### config.mk
export PLATFORM = asap7
export DESIGN_NAME = hls_exec_monitor
export DESIGN_NICKNAME = d
export VERILOG_FILES = /design/src/rtl/hls_exec_monitor.sv
export SDC_FILE = /design/constraint.sdc
export NUM_CORES = 1
export LEC_CHECK = 0
export BUFFER_PORTS_ARGS = -buffer_cell BUFx4_ASAP7_75t_R
export CAP_MARGIN = 25
export CORE_MARGIN = 1.5
export CORE_UTILIZATION = 40
export CORNER = TC
export CTS_BUF_LIST = BUFx4_ASAP7_75t_R BUFx8_ASAP7_75t_R
export DETAILED_ROUTE_END_ITERATION = 8
export HOLD_SLACK_MARGIN = 5.0
export PLACE_DENSITY_LB_ADDON = 0.08
export SYNTH_ARGS = -nofsm -noshare
export SYNTH_HDL_FRONTEND = slang
export SYNTH_SLANG_ARGS = --single-unit
### constraint.sdc
# times in ps, capacitances in fF
create_clock -name clock -period 880 [get_ports clock]
set_clock_uncertainty 5 [all_clocks]
set_input_delay 88 -clock clock [delete_from_list [all_inputs] [get_ports clock]]
set_output_delay 88 -clock clock [all_outputs]
set_load 2 [all_outputs]
### src/rtl/hls_exec_monitor.sv
// Execution-profiling monitor for an HLS accelerator: tracks the block ap_* handshake,
// one sequential FSM loop and one pipelined loop with saturating counters; finish freezes everything.
module hls_exec_monitor #(
  parameter int unsigned SEQ_W = 6,
  parameter int unsigned UPC_W = 1,
  parameter int unsigned CNT_W = 32
) (
  input  logic             clock,
  input  logic             reset,
  input  logic             finish,
  input  logic             mod_start,
  input  logic             mod_ready,
  input  logic             mod_done,
  input  logic             mod_continue,
  input  logic [SEQ_W-1:0] seq_cur_state,
  input  logic [SEQ_W-1:0] seq_pre_state,
  input  logic [SEQ_W-1:0] seq_post_state,
  input  logic [SEQ_W-1:0] seq_iter_start_state,
  input  logic [SEQ_W-1:0] seq_iter_end_state,
  input  logic             seq_post_valid,
  input  logic             seq_iter_end_valid,
  input  logic             seq_one_state_loop,
  input  logic             seq_one_state_block,
  input  logic [UPC_W-1:0] upc_cur_state,
  input  logic [UPC_W-1:0] upc_iter_start_state,
  input  logic [UPC_W-1:0] upc_iter_end_state,
  input  logic [UPC_W-1:0] upc_quit_state,
  input  logic             upc_iter_start_block,
  input  logic             upc_iter_end_block,
  input  logic             upc_quit_block,
  input  logic             upc_iter_start_enable,
  input  logic             upc_iter_end_enable,
  input  logic             upc_quit_enable,
  input  logic             upc_loop_start,
  input  logic             upc_loop_ready,
  input  logic             upc_loop_done,
  input  logic             upc_loop_continue,
  input  logic             upc_quit_at_end,
  output logic             frozen,
  output logic             mod_busy,
  output logic [CNT_W-1:0] mod_start_cnt,
  output logic [CNT_W-1:0] mod_done_cnt,
  output logic [CNT_W-1:0] mod_busy_cycles,
  output logic             seq_active,
  output logic [CNT_W-1:0] seq_entry_cnt,
  output logic [CNT_W-1:0] seq_iter_cnt,
  output logic [CNT_W-1:0] seq_active_cycles,
  output logic             upc_active,
  output logic [CNT_W-1:0] upc_iter_start_cnt,
  output logic [CNT_W-1:0] upc_iter_end_cnt,
  output logic [CNT_W-1:0] upc_inflight,
  output logic [CNT_W-1:0] upc_active_cycles
);

  typedef enum logic {MOD_IDLE, MOD_BUSY} mod_state_t;
  typedef enum logic {SEQ_OUT, SEQ_IN} seq_state_t;
  typedef enum logic {UPC_IDLE, UPC_ACTIVE} upc_state_t;

  mod_state_t       mod_state;
  seq_state_t       seq_state;
  upc_state_t       upc_state;
  logic [SEQ_W-1:0] seq_prev;
  logic             upc_start_prev;

  // pre_state is carried for debug visibility only
  logic unused_pre;
  assign unused_pre = ^seq_pre_state;

  logic seq_enter_start, seq_enter_end, seq_enter_post;
  logic seq_entry, seq_exit, seq_iter_inc;
  logic upc_start_evt, upc_end_evt, upc_quit_evt;
  logic upc_entry, upc_exit;
  logic hold;

  always_comb begin
    hold            = frozen || finish;
    seq_enter_start = (seq_cur_state == seq_iter_start_state) && (seq_prev != seq_iter_start_state);
    seq_enter_end   = (seq_cur_state == seq_iter_end_state) && (seq_prev != seq_iter_end_state);
    seq_enter_post  = (seq_cur_state == seq_post_state) && (seq_prev != seq_post_state);
    seq_entry       = (seq_state == SEQ_OUT) && seq_enter_start;
    seq_exit        = (seq_state == SEQ_IN) && seq_enter_post && seq_post_valid;
    // iterations count while inside the loop and on the entry edge itself
    seq_iter_inc    = ((seq_state == SEQ_IN) || seq_entry) &&
                      (seq_one_state_loop
                         ? ((seq_cur_state == seq_iter_start_state) && !seq_one_state_block)
                         : (seq_enter_end && seq_iter_end_valid));
    upc_start_evt   = (upc_cur_state == upc_iter_start_state) && !upc_iter_start_block && upc_iter_start_enable;
    upc_end_evt     = (upc_cur_state == upc_iter_end_state) && !upc_iter_end_block && upc_iter_end_enable;
    upc_quit_evt    = (upc_cur_state == upc_quit_state) && !upc_quit_block && upc_quit_enable;
    upc_entry       = (upc_state == UPC_IDLE) &&
                      ((upc_loop_start && upc_loop_ready) || (upc_loop_start && !upc_start_prev));
    upc_exit        = (upc_state == UPC_ACTIVE) &&
                      ((upc_loop_done && upc_loop_continue) || (upc_quit_evt && !upc_quit_at_end));
  end

  function automatic logic [CNT_W-1:0] sat_inc(input logic [CNT_W-1:0] v, input logic en);
    return (en && (v != '1)) ? v + CNT_W'(1) : v;
  endfunction

  always_ff @(posedge clock or negedge reset) begin
    if (!reset) begin
      frozen             <= 1'b0;
      mod_state          <= MOD_IDLE;
      seq_state          <= SEQ_OUT;
      upc_state          <= UPC_IDLE;
      seq_prev           <= '0;
      upc_start_prev     <= 1'b0;
      mod_start_cnt      <= '0;
      mod_done_cnt       <= '0;
      mod_busy_cycles    <= '0;
      seq_entry_cnt      <= '0;
      seq_iter_cnt       <= '0;
      seq_active_cycles  <= '0;
      upc_iter_start_cnt <= '0;
      upc_iter_end_cnt   <= '0;
      upc_inflight       <= '0;
      upc_active_cycles  <= '0;
    end else begin
      if (finish) frozen <= 1'b1;
      if (!hold) begin
        case (mod_state)
          MOD_IDLE: if (mod_start) mod_state <= MOD_BUSY;
          MOD_BUSY: if (mod_done && mod_continue && !mod_start) mod_state <= MOD_IDLE;
          default:  mod_state <= MOD_IDLE;
        endcase
        mod_start_cnt   <= sat_inc(mod_start_cnt, mod_start && mod_ready);
        mod_done_cnt    <= sat_inc(mod_done_cnt, mod_done && mod_continue);
        mod_busy_cycles <= sat_inc(mod_busy_cycles, mod_state == MOD_BUSY);

        seq_prev <= seq_cur_state;
        if (seq_exit)       seq_state <= SEQ_OUT;
        else if (seq_entry) seq_state <= SEQ_IN;
        seq_entry_cnt     <= sat_inc(seq_entry_cnt, seq_entry);
        seq_iter_cnt      <= sat_inc(seq_iter_cnt, seq_iter_inc);
        seq_active_cycles <= sat_inc(seq_active_cycles, seq_state == SEQ_IN);

        upc_start_prev <= upc_loop_start;
        if (upc_exit)       upc_state <= UPC_IDLE;
        else if (upc_entry) upc_state <= UPC_ACTIVE;
        upc_iter_start_cnt <= sat_inc(upc_iter_start_cnt, upc_start_evt);
        upc_iter_end_cnt   <= sat_inc(upc_iter_end_cnt, upc_end_evt);
        upc_active_cycles  <= sat_inc(upc_active_cycles, upc_state == UPC_ACTIVE);
        if (upc_start_evt && !upc_end_evt && (upc_inflight != '1))
          upc_inflight <= upc_inflight + CNT_W'(1);
        else if (upc_end_evt && !upc_start_evt && (upc_inflight != '0))
          upc_inflight <= upc_inflight - CNT_W'(1);
      end
    end
  end

  assign mod_busy   = (mod_state == MOD_BUSY);
  assign seq_active = (seq_state == SEQ_IN);
  assign upc_active = (upc_state == UPC_ACTIVE);

endmodule

==> impl_metrics.yaml, run 1 <==
setup_path:
  cp_num_cells: 10
  crit_required_ps: 943
  startpoint: "upc_inflight[4]"
  max_stage_delay_ps: 96
  arrival_ps: 670
  critPathLaunchType: "flop"
  worstSetupPathType: "reg -> reg"
  reg2reg_to: "upc_inflight[5]"
  reg2reg_depth: 10
  path_buf_inv: 3
  worstPathMaxFanout: 48
  cp_top_family: "simple AND/OR/NAND/NOR gates"
  reg2reg_slack_ps: 273
  cp-end-kind: "flop"
  path_cells: "OR4x1, OR3x1, OR4x1, AND2x2, INVx1, BUFx3, AOI21x1, BUFx3, AND2x2, XNOR2x2"
  worst_path_max_delay_cell: "AOI21x1"
  r2r-start: "upc_inflight[4]"
  critical_path.endpoint: "upc_inflight[5]"
clock_tree:
  cts-root-buf: "BUFx8"
  cts_buffer_depth: 3
  cts_num_sinks: 331
  tritoncts: "built"
  cts_max_level: 2
  cts_resized: 0
  insertion_delay_ps: 87
  path_clk_slew_ps: 15
  cts_buffers: 43
timing:
  fin_setup_tns_ps: 0
  fmax_ghz: 1.647
  fin_crit_sh_pct: 68.98
  rsz0062_at_grt: "false"
  maxSlewHeadroom_pct: 23.36
  timing.final.crit_period_ps: 607.0
  final_max_slew_viol_count: 0
  hold_violations: 0
  worst_slew_pin_slew_ps: 245.3
  finalSetupViolations: 0
drt:
  dr.pass1.iters: 4
  wl_m2_mm: 2.474
  drcViolationCount: 0
  first_iter_violations: 369
  vias: 19200
  ant_nets: 0
  dr_wl_m3_mm: 3.052
  wl_mm: 6.553
  wl_per_cell_um: 2.346
  viasPerCell: 6.874
  wl_m4_um: 693
synthesis:
  ys_seq_area_share_pct: 46.59
  async_flop_share_pct: 100.0
  ys_types: 41
  syn_inst: 1822
  synth.top_cell.area_share_pct: 46.59
  syn-cell-area_um2: 269.3
  syn_avg_cell_area_um2: 0.1478
  synth_area_leaders: "DFFASRHQNx1 47%, XNOR2x2 15%, INVx1 5.8%"
  synth_top_cell_by_area: "DFFASRHQNx1"
  synth_common_cells: "359 x INVx1, 331 x DFFASRHQNx1, 244 x XNOR2x2"
  synthFlopType: "DFFASRHQNx1"
  ys_ff_latch: 331
  yosysWarningCount: 1
  yosysMostFrequentCell: "INVx1"
floorplan:
  die_h_um: 28.95
  die_w_um: 28.95
  die_area_um2: 837.9
  ios: 380
  core_um2: 664.8
  start_util_pct: 40.50
  rows: 95
min_path:
  min_path_type: "in -> async"
global_routing:
  grt_pass1_wl_mm: 9.933
  gr-total-overflow: 0
  grt_pass1_vias: 17560
  grtUsageTotal_pct: 9.191
  grt_max_degree: 127
cells_and_area:
  antenna_cells: 0
  synthToLayoutAreaGrowth_pct: 25.29
  n_fill_cell: 3533
  finish.net_count: 2582
  drive_gt1_share_pct: 36.32
  layout.cells.non_filler: 2793
place:
  hpwl_mm: 5.063
  dp_cells: 2717
  finalWeightedCongestion: 0.5685
  io_buffers: 373
power_and_ir_drop:
  ir_drop_mv: 1.092
  p_leak_nw: 303.1
  fin_total_pwr_mw: 0.7965
  powerDensity_mw_per_mm2: 2361
status:
  outcome: "finished clean"
flow_run:
  cap_viol_max_count: 0
-- cell type report --
class | count | area, µm² | area share, %
inverter | 359 | 15.70 | 4.654
tap | 238 | 6.940 | 2.057
multi-input combinational | 1079 | 124.1 | 36.79
tie | 331 | 14.48 | 4.291
clock buffer | 69 | 11.27 | 3.340
timing repair buffer | 380 | 39.00 | 11.56
clock inverter | 6 | 0.3937 | 0.1167
sequential | 331 | 125.5 | 37.19
-- stage by stage --
step / setup WS, ps / hold slack, ps / util (%) / area [µm²]
final: 273.0 / 15.55 / 50.75 / 337.4
after CTS: 280.1 / 13.88 / 50.75 / 337.4
after global routing: 261.7 / 9.259 / 50.75 / 337.4
after global placement: 241.8 / 50.31 / 48.98 / 325.7
after detailed placement: 239.3 / 50.58 / 48.98 / 325.7
after floorplan: 243.6 / 48.67 / - / 283.7
-- layer usage --
metal | vias to the layer above | share of wire, % | track usage, %
M6 | 0 | 0 | 0
M1 | 7009 | - | -
M2 | 10760 | 38 | 21.04
M5 | 0 | 5.1 | 2.691
M7 | - | 0 | 0
M3 | 1144 | 47 | 17.89
M4 | 282 | 11 | 3.612
-- placed cells by master, fill, tap and decap left out, drive strengths merged, types with 33 or more instances in the layout --
master and count:
BUF 449, INV 365, DFFASRHQN 331, TIEHI 331, XNOR2 253, OR3 147
AND2 103, OAI21 87, OR4 83, OR2 62, NOR2 50, OR5 43
AND4 38, AND3 33, OA21 33
-- power by group --
part / internal [mW] / leakage (nW) / switching, mW
sequential: 0.318 / 57.3 / 0.00452
clock: 0.245 / 15.5 / 0.164
combinational: 0.0267 / 230 / 0.0382
total: 0.590 / 303 / 0.207
-- flip-flops by register name, indices dropped and copies added, names as in the netlist --
register	count
mod_start_cnt	32
upc_active_cycles	32
seq_active	1
upc_iter_start_cnt	32
seq_active_cycles	32
upc_inflight	32
upc_active	1
seq_entry_cnt	32
upc_start_prev	1
upc_iter_end_cnt	32
seq_iter_cnt	32
seq_prev	6
frozen	1
mod_done_cnt	32
mod_busy_cycles	32
mod_busy	1
-- worst register-to-register path: cells and delay by family (launching register included) --
kind,cells,stage delay [ps]
AO/OA/AOI/OAI,1,118
XOR/XNOR,1,28
flip-flops,1,95
AND/OR/NAND/NOR,5,208
buffers and inverters,3,135
-- worst min-delay path by stage --
stage / from / end / slack (ps) / cells past startpoint
CTS: reset / seq_active_cycles[15] / 14 / 2
finish: reset / seq_active_cycles[15] / 16 / 2
global route: reset / seq_active_cycles[14] / 9 / 2
global placement: seq_active_cycles[31] / seq_active_cycles[31] / 50 / 1
floorplan: seq_active_cycles[31] / seq_active_cycles[31] / 49 / 1
detailed placement: upc_active_cycles[31] / upc_active_cycles[31] / 51 / 1
-- repair_timing --
| action | in CTS | in global routing |
|---|---|---|
| endpoints found under the hold margin | 14 | 0 |
| hold buffers | 1 | 0 |
| setup buffers | 0 | 0 |
-- cells by family after synthesis --
kind of cell / synth area share [%]
AO/OA/AOI/OAI: 9.042
XOR/XNOR: 15.30
adder cells (fa/ha/maj): 0.07580
buffers and inverters: 7.287
other: 0.01624
flip-flops: 46.59
AND/OR/NAND/NOR: 21.69
No activity file was read; power rests on OpenSTA's default activity.
==> inputs of run 2 (changes only) <==
==> constraint.sdc (replaced) <==
# times in ps, capacitances in fF
create_clock -name clock -period 590 [get_ports clock]
set_clock_uncertainty 5 [all_clocks]
set_input_delay 59 -clock clock [delete_from_list [all_inputs] [get_ports clock]]
set_output_delay 59 -clock clock [all_outputs]
set_load 2 [all_outputs]
==> run 2 against run 1 <==
Against the previous run: combinational power up 51%; sequential power up 49%; global-route usage about the same; final cell count up 1.6%; critical path depth up 3; die area unchanged; flip-flop and latch count unchanged; largest cell class unchanged.
==> impl_metrics.yaml, run 2 (synthesis results as in run 1) <==
status:
  outcome: "finished clean"
cells_and_area:
  multi_input_area_um2: 124.2
  finish.net_count: 2628
  antenna_cells: 0
  final_common_cell: "BUFx4"
  utilization_pct: 51.21
  n_fill_cell: 3572
  drive_gt1_share_pct: 37.48
  seq_area_um2: 125.5
  synthToLayoutAreaGrowth_pct: 26.43
  mostFrequentLayoutCells: "389 x BUFx4, 358 x INVx1, 331 x DFFASRHQNx1, 331 x TIEHIx1, 244 x XNOR2x2"
  finalInstanceArea_um2: 340.5
setup_path:
  cp-end-kind: "flop"
  worstSetupPathType: "reg -> reg"
  path_cells: "OR4x1, OR3x1, OR4x1, AND2x2, INVx2, FAx1, OR5x1, AO31x2, AO221x1, AO21x2, OR4x1, OAI21x1, XNOR2x2"
  crit_required_ps: 649
  worst_path_max_delay_cell: "DFFASRHQNx1"
  arrival_ps: 610
  reg2reg_depth: 13
  critPathLaunchType: "flop"
  worstPathMaxFanout: 7
  max_stage_delay_ps: 79
  crit_top_cell: "OR4x1"
place:
  hpwl_mm: 5.147
  io_buffers: 373
  dpl_cell_area_um2: 328.7
  dp_slack_ps: 50.72
  finalWeightedCongestion: 0.5773
drt:
  vias: 19210
  viasPerCell: 6.771
  wl_mm: 6.557
  wl_per_cell_um: 2.311
  first_iter_violations: 468
  dr_wl_m3_mm: 3.216
  drcViolationCount: 0
  wl_m2_mm: 2.438
  wl_m4_um: 596
  ant_nets: 0
  dr.pass1.iters: 4
timing:
  worst_slew_pin_slew_ps: 247.5
  fin_setup_tns_ps: 0
  maxSlewHeadroom_pct: 22.66
  timing.final.crit_period_ps: 550.5
  rsz0062_at_grt: "false"
  finalSetupViolations: 0
  fmax_ghz: 1.817
  final_max_slew_viol_count: 0
  hold_violations: 0
  fin_crit_sh_pct: 93.31
  fin_ws_ps: 39.50
floorplan:
  core_um2: 664.8
  rows: 95
  start_util_pct: 40.50
  ios: 380
  die_area_um2: 837.9
  die_w_um: 28.95
  die_h_um: 28.95
min_path:
  min_path_type: "in -> reg"
  worstHoldPathCells: 3
power_and_ir_drop:
  powerDensity_mw_per_mm2: 3393
  p_leak_nw: 309.6
  ir_drop_mv: 1.797
flow_run:
  cap_viol_max_count: 0
global_routing:
  gr-total-overflow: 0
  grt_max_degree: 122
  grtUsageTotal_pct: 9.189
  grt_pass1_vias: 17830
  grt_pass1_wl_mm: 9.932
clock_tree:
  insertion_delay_ps: 87
  path_clk_slew_ps: 15
  cts_max_level: 2
  cts_buffer_depth: 3
  cts-root-buf: "BUFx8"
  tritoncts: "built"
  cts_num_sinks: 331
  cts_buffers: 44
-- run 2: metrics by stage --
| step | hold slack, ps | instances | power (mW) |
|---|---|---|---|
| CTS | 9.830 | 2836 | 1.166 |
| floorplan | 32.84 | 2152 | 0.5474 |
| detailed placement | 50.47 | 2752 | 0.5882 |
| finish | 17.91 | 2837 | 1.155 |
| global route | 10.77 | 2837 | 1.197 |
| global placement | 50.56 | 2752 | 0.5878 |
-- run 2: layer usage --
| layer | GRT usage (%) | part of all wire [%] | vias to the layer above |
|---|---|---|---|
| M1 | - | - | 7098 |
| M2 | 20.53 | 37 | 10800 |
| M3 | 18.81 | 49 | 1023 |
| M4 | 3.193 | 9.1 | 285 |
| M5 | 2.414 | 4.7 | 0 |
| M6 | 0 | 0 | 0 |
| M7 | 0 | 0 | - |
-- run 2: layout make-up --
cell class / instances / area share, %
clock inverters: 8 / 0.1627
multi-input cells: 1079 / 36.47
clock buffers: 66 / 3.028
tie cells: 331 / 4.252
well taps: 238 / 2.038
repair buffers: 425 / 12.58
inverters: 359 / 4.616
flip-flops and latches: 331 / 36.85
-- run 2: power by group --
| part | internal [mW] | leakage (nW) | switching, mW |
|---|---|---|---|
| Clock | 0.334 | 14.3 | 0.242 |
| Sequential | 0.474 | 57.3 | 0.00674 |
| Combinational | 0.0412 | 238 | 0.0570 |
-- run 2: path summary, 6_finish.rpt --
kind,start,endpoint,slack [ps]
max in group asynchronous,reset,mod_done_cnt[30],458
setup / recovery,upc_inflight[3],upc_inflight[22],39
hold reg to reg,upc_active_cycles[31],upc_active_cycles[31],50
setup reg to reg,upc_inflight[3],upc_inflight[22],39
min in group asynchronous,reset,seq_active_cycles[17],21
hold / removal,upc_loop_start,upc_start_prev,18
-- run 2: worst max-delay path: cells and delay by family (launching register included) --
kind                     cells  cell delay (ps)
XOR/XNOR                     1               26
flip-flops                   1               79
adder cells (fa/ha/maj)      1               35
buffers and inverters        1               11
AND/OR/NAND/NOR              6              258
AO/OA/AOI/OAI                4              112
-- run 2: timing repair --
item	4_1_cts	5_1_grt
endpoints found under the hold margin	86	1
endpoints found under the setup margin	0	0
hold buffers	10	1
setup buffers	0	0
==> inputs of run 3 (changes only) <==
==> constraint.sdc (replaced) <==
# times in ps, capacitances in fF
create_clock -name clock -period 700 [get_ports clock]
set_clock_uncertainty 5 [all_clocks]
set_input_delay 70 -clock clock [delete_from_list [all_inputs] [get_ports clock]]
set_output_delay 70 -clock clock [all_outputs]
set_load 2 [all_outputs]
==> run 3 against run 2 <==
Against the previous run: critical path type unchanged; highest routed layer unchanged; die area unchanged; largest cell class unchanged; global-route usage down 0.096 points; maximum frequency down 7.8%; critical path depth unchanged; clock power down 9.9%.
==> impl_metrics.yaml, run 3 (synthesis results as in run 1) <==
status:
  outcome: "finished clean"
clock_tree:
  cts_max_level: 2
  cts_num_sinks: 331
  cts_buffer_depth: 3
  cts_buffers: 44
  insertion_delay_ps: 86
  tritoncts: "built"
  path_clk_slew_ps: 15
  cts-root-buf: "BUFx8"
  cts_resized: 0
setup_path:
  worstPathMaxFanout: 11
  crit_required_ps: 760
  arrival_ps: 657
  cp-end-kind: "flop"
  worstSetupPathType: "reg -> reg"
  critPathLaunchType: "flop"
drt:
  drcViolationCount: 0
  first_iter_violations: 307
  wl_m2_mm: 2.505
  vias: 19150
  dr.pass1.iters: 4
  maxUsedRoutingLayer: "M5"
  dr_wl_m3_mm: 3.028
  wl_m4_um: 665
  wl_per_cell_um: 2.322
  ant_nets: 0
  viasPerCell: 6.831
  wl_mm: 6.510
place:
  io_buffers: 373
  hpwl_mm: 5.038
  finalWeightedCongestion: 0.5658
  dp_cells: 2721
global_routing:
  gr-total-overflow: 0
  grt_max_degree: 134
  grt_pass1_wl_mm: 9.849
  grt_pass1_vias: 17630
  grtUsageTotal_pct: 9.093
cells_and_area:
  mostFrequentLayoutCells: "385 x BUFx4, 359 x INVx1, 331 x DFFASRHQNx1, 331 x TIEHIx1, 244 x XNOR2x2"
  n_fill_cell: 3559
  layout.cells.non_filler: 2804
  synthToLayoutAreaGrowth_pct: 25.55
  final_common_cell: "BUFx4"
  antenna_cells: 0
  finish.net_count: 2590
  drive_gt1_share_pct: 36.59
timing:
  fmax_ghz: 1.676
  rsz0062_at_grt: "false"
  timing.final.crit_period_ps: 596.8
  finalSetupViolations: 0
  final_max_slew_viol_count: 0
  worst_slew_pin_slew_ps: 282.7
  maxSlewHeadroom_pct: 11.66
  fin_setup_tns_ps: 0
  fin_crit_sh_pct: 85.25
  timing.hold.ws_ps: 7.081
  hold_violations: 0
flow_run:
  cap_viol_max_count: 0
power_and_ir_drop:
  ir_drop_mv: 1.208
  p_leak_nw: 304.1
  powerDensity_mw_per_mm2: 2974
floorplan:
  die_w_um: 28.95
  ios: 380
  start_util_pct: 40.50
  die_area_um2: 837.9
  core_um2: 664.8
  die_h_um: 28.95
  rows: 95
min_path:
  min_path_type: "in -> async"
[run 3: layer usage]
layer  track usage (%)  vias to the layer above
M7                   0                        -
M4               3.230                      292
M3               17.75                     1092
M5               2.572                        0
M2               21.16                    10740
M1                   -                     7029
M6                   0                        0
[run 3: final cells by class]
| type | count | area (µm²) | area share, % |
|---|---|---|---|
| Sequential cell | 331 | 125.5 | 37.11 |
| Multi-Input combinational cell | 1079 | 124.1 | 36.72 |
| Timing Repair Buffer | 387 | 39.51 | 11.69 |
| Inverter | 359 | 15.70 | 4.644 |
| Tie cell | 331 | 14.48 | 4.282 |
| Clock buffer | 70 | 11.30 | 3.342 |
| Tap cell | 238 | 6.940 | 2.053 |
| Clock inverter | 9 | 0.5540 | 0.1639 |
[run 3: where the power goes]
group / internal [mW] / switching, mW
clock: 0.309 / 0.209
sequential: 0.399 / 0.00568
combinational: 0.0338 / 0.0480
total: 0.743 / 0.263
[run 3: what timing repair did]
action / in CTS / in global routing
setup buffers: 0 / 0
endpoints found under the hold margin: 76 / 10
endpoints found under the setup margin: 0 / 0
hold buffers: 2 / 2
[run 3: through the flow]
step	util (%)	power, mW	instance area (µm²)	setup slack, ps
global route	50.86	1.041	338.1	84.89
global placement	49.03	0.4953	326.0	112.3
floorplan	-	0.4606	283.7	63.56
detailed placement	49.03	0.4957	326.0	109.2
finish	50.86	1.006	338.1	103.2
CTS	50.83	1.016	338.0	104.4
[run 3: worst max-delay path: stages, from the launching register on]
cell	delay, ps
DFFASRHQNx1	91
OR4x1	72
OR3x1	38
OR4x1	41
AND2x2	24
INVx1	15
FAx1	36
OR5x1	67
AO31x2	26
AO221x1	37
AO21x1	38
OR4x1	45
OAI21x1	11
XNOR2x2	25
[run 3: worst paths after layout]
kind	start	end	slack [ps]	depth (start not counted)
setup reg to reg	upc_inflight[2]	upc_inflight[22]	103	13
setup / recovery	upc_inflight[2]	upc_inflight[22]	103	13
hold reg to reg	seq_active_cycles[31]	seq_active_cycles[31]	51	1
max in group asynchronous	reset	mod_busy_cycles[14]	450	4
hold / removal	reset	seq_active_cycles[18]	7	3
min in group clock	seq_cur_state[2]	seq_prev[2]	15	2
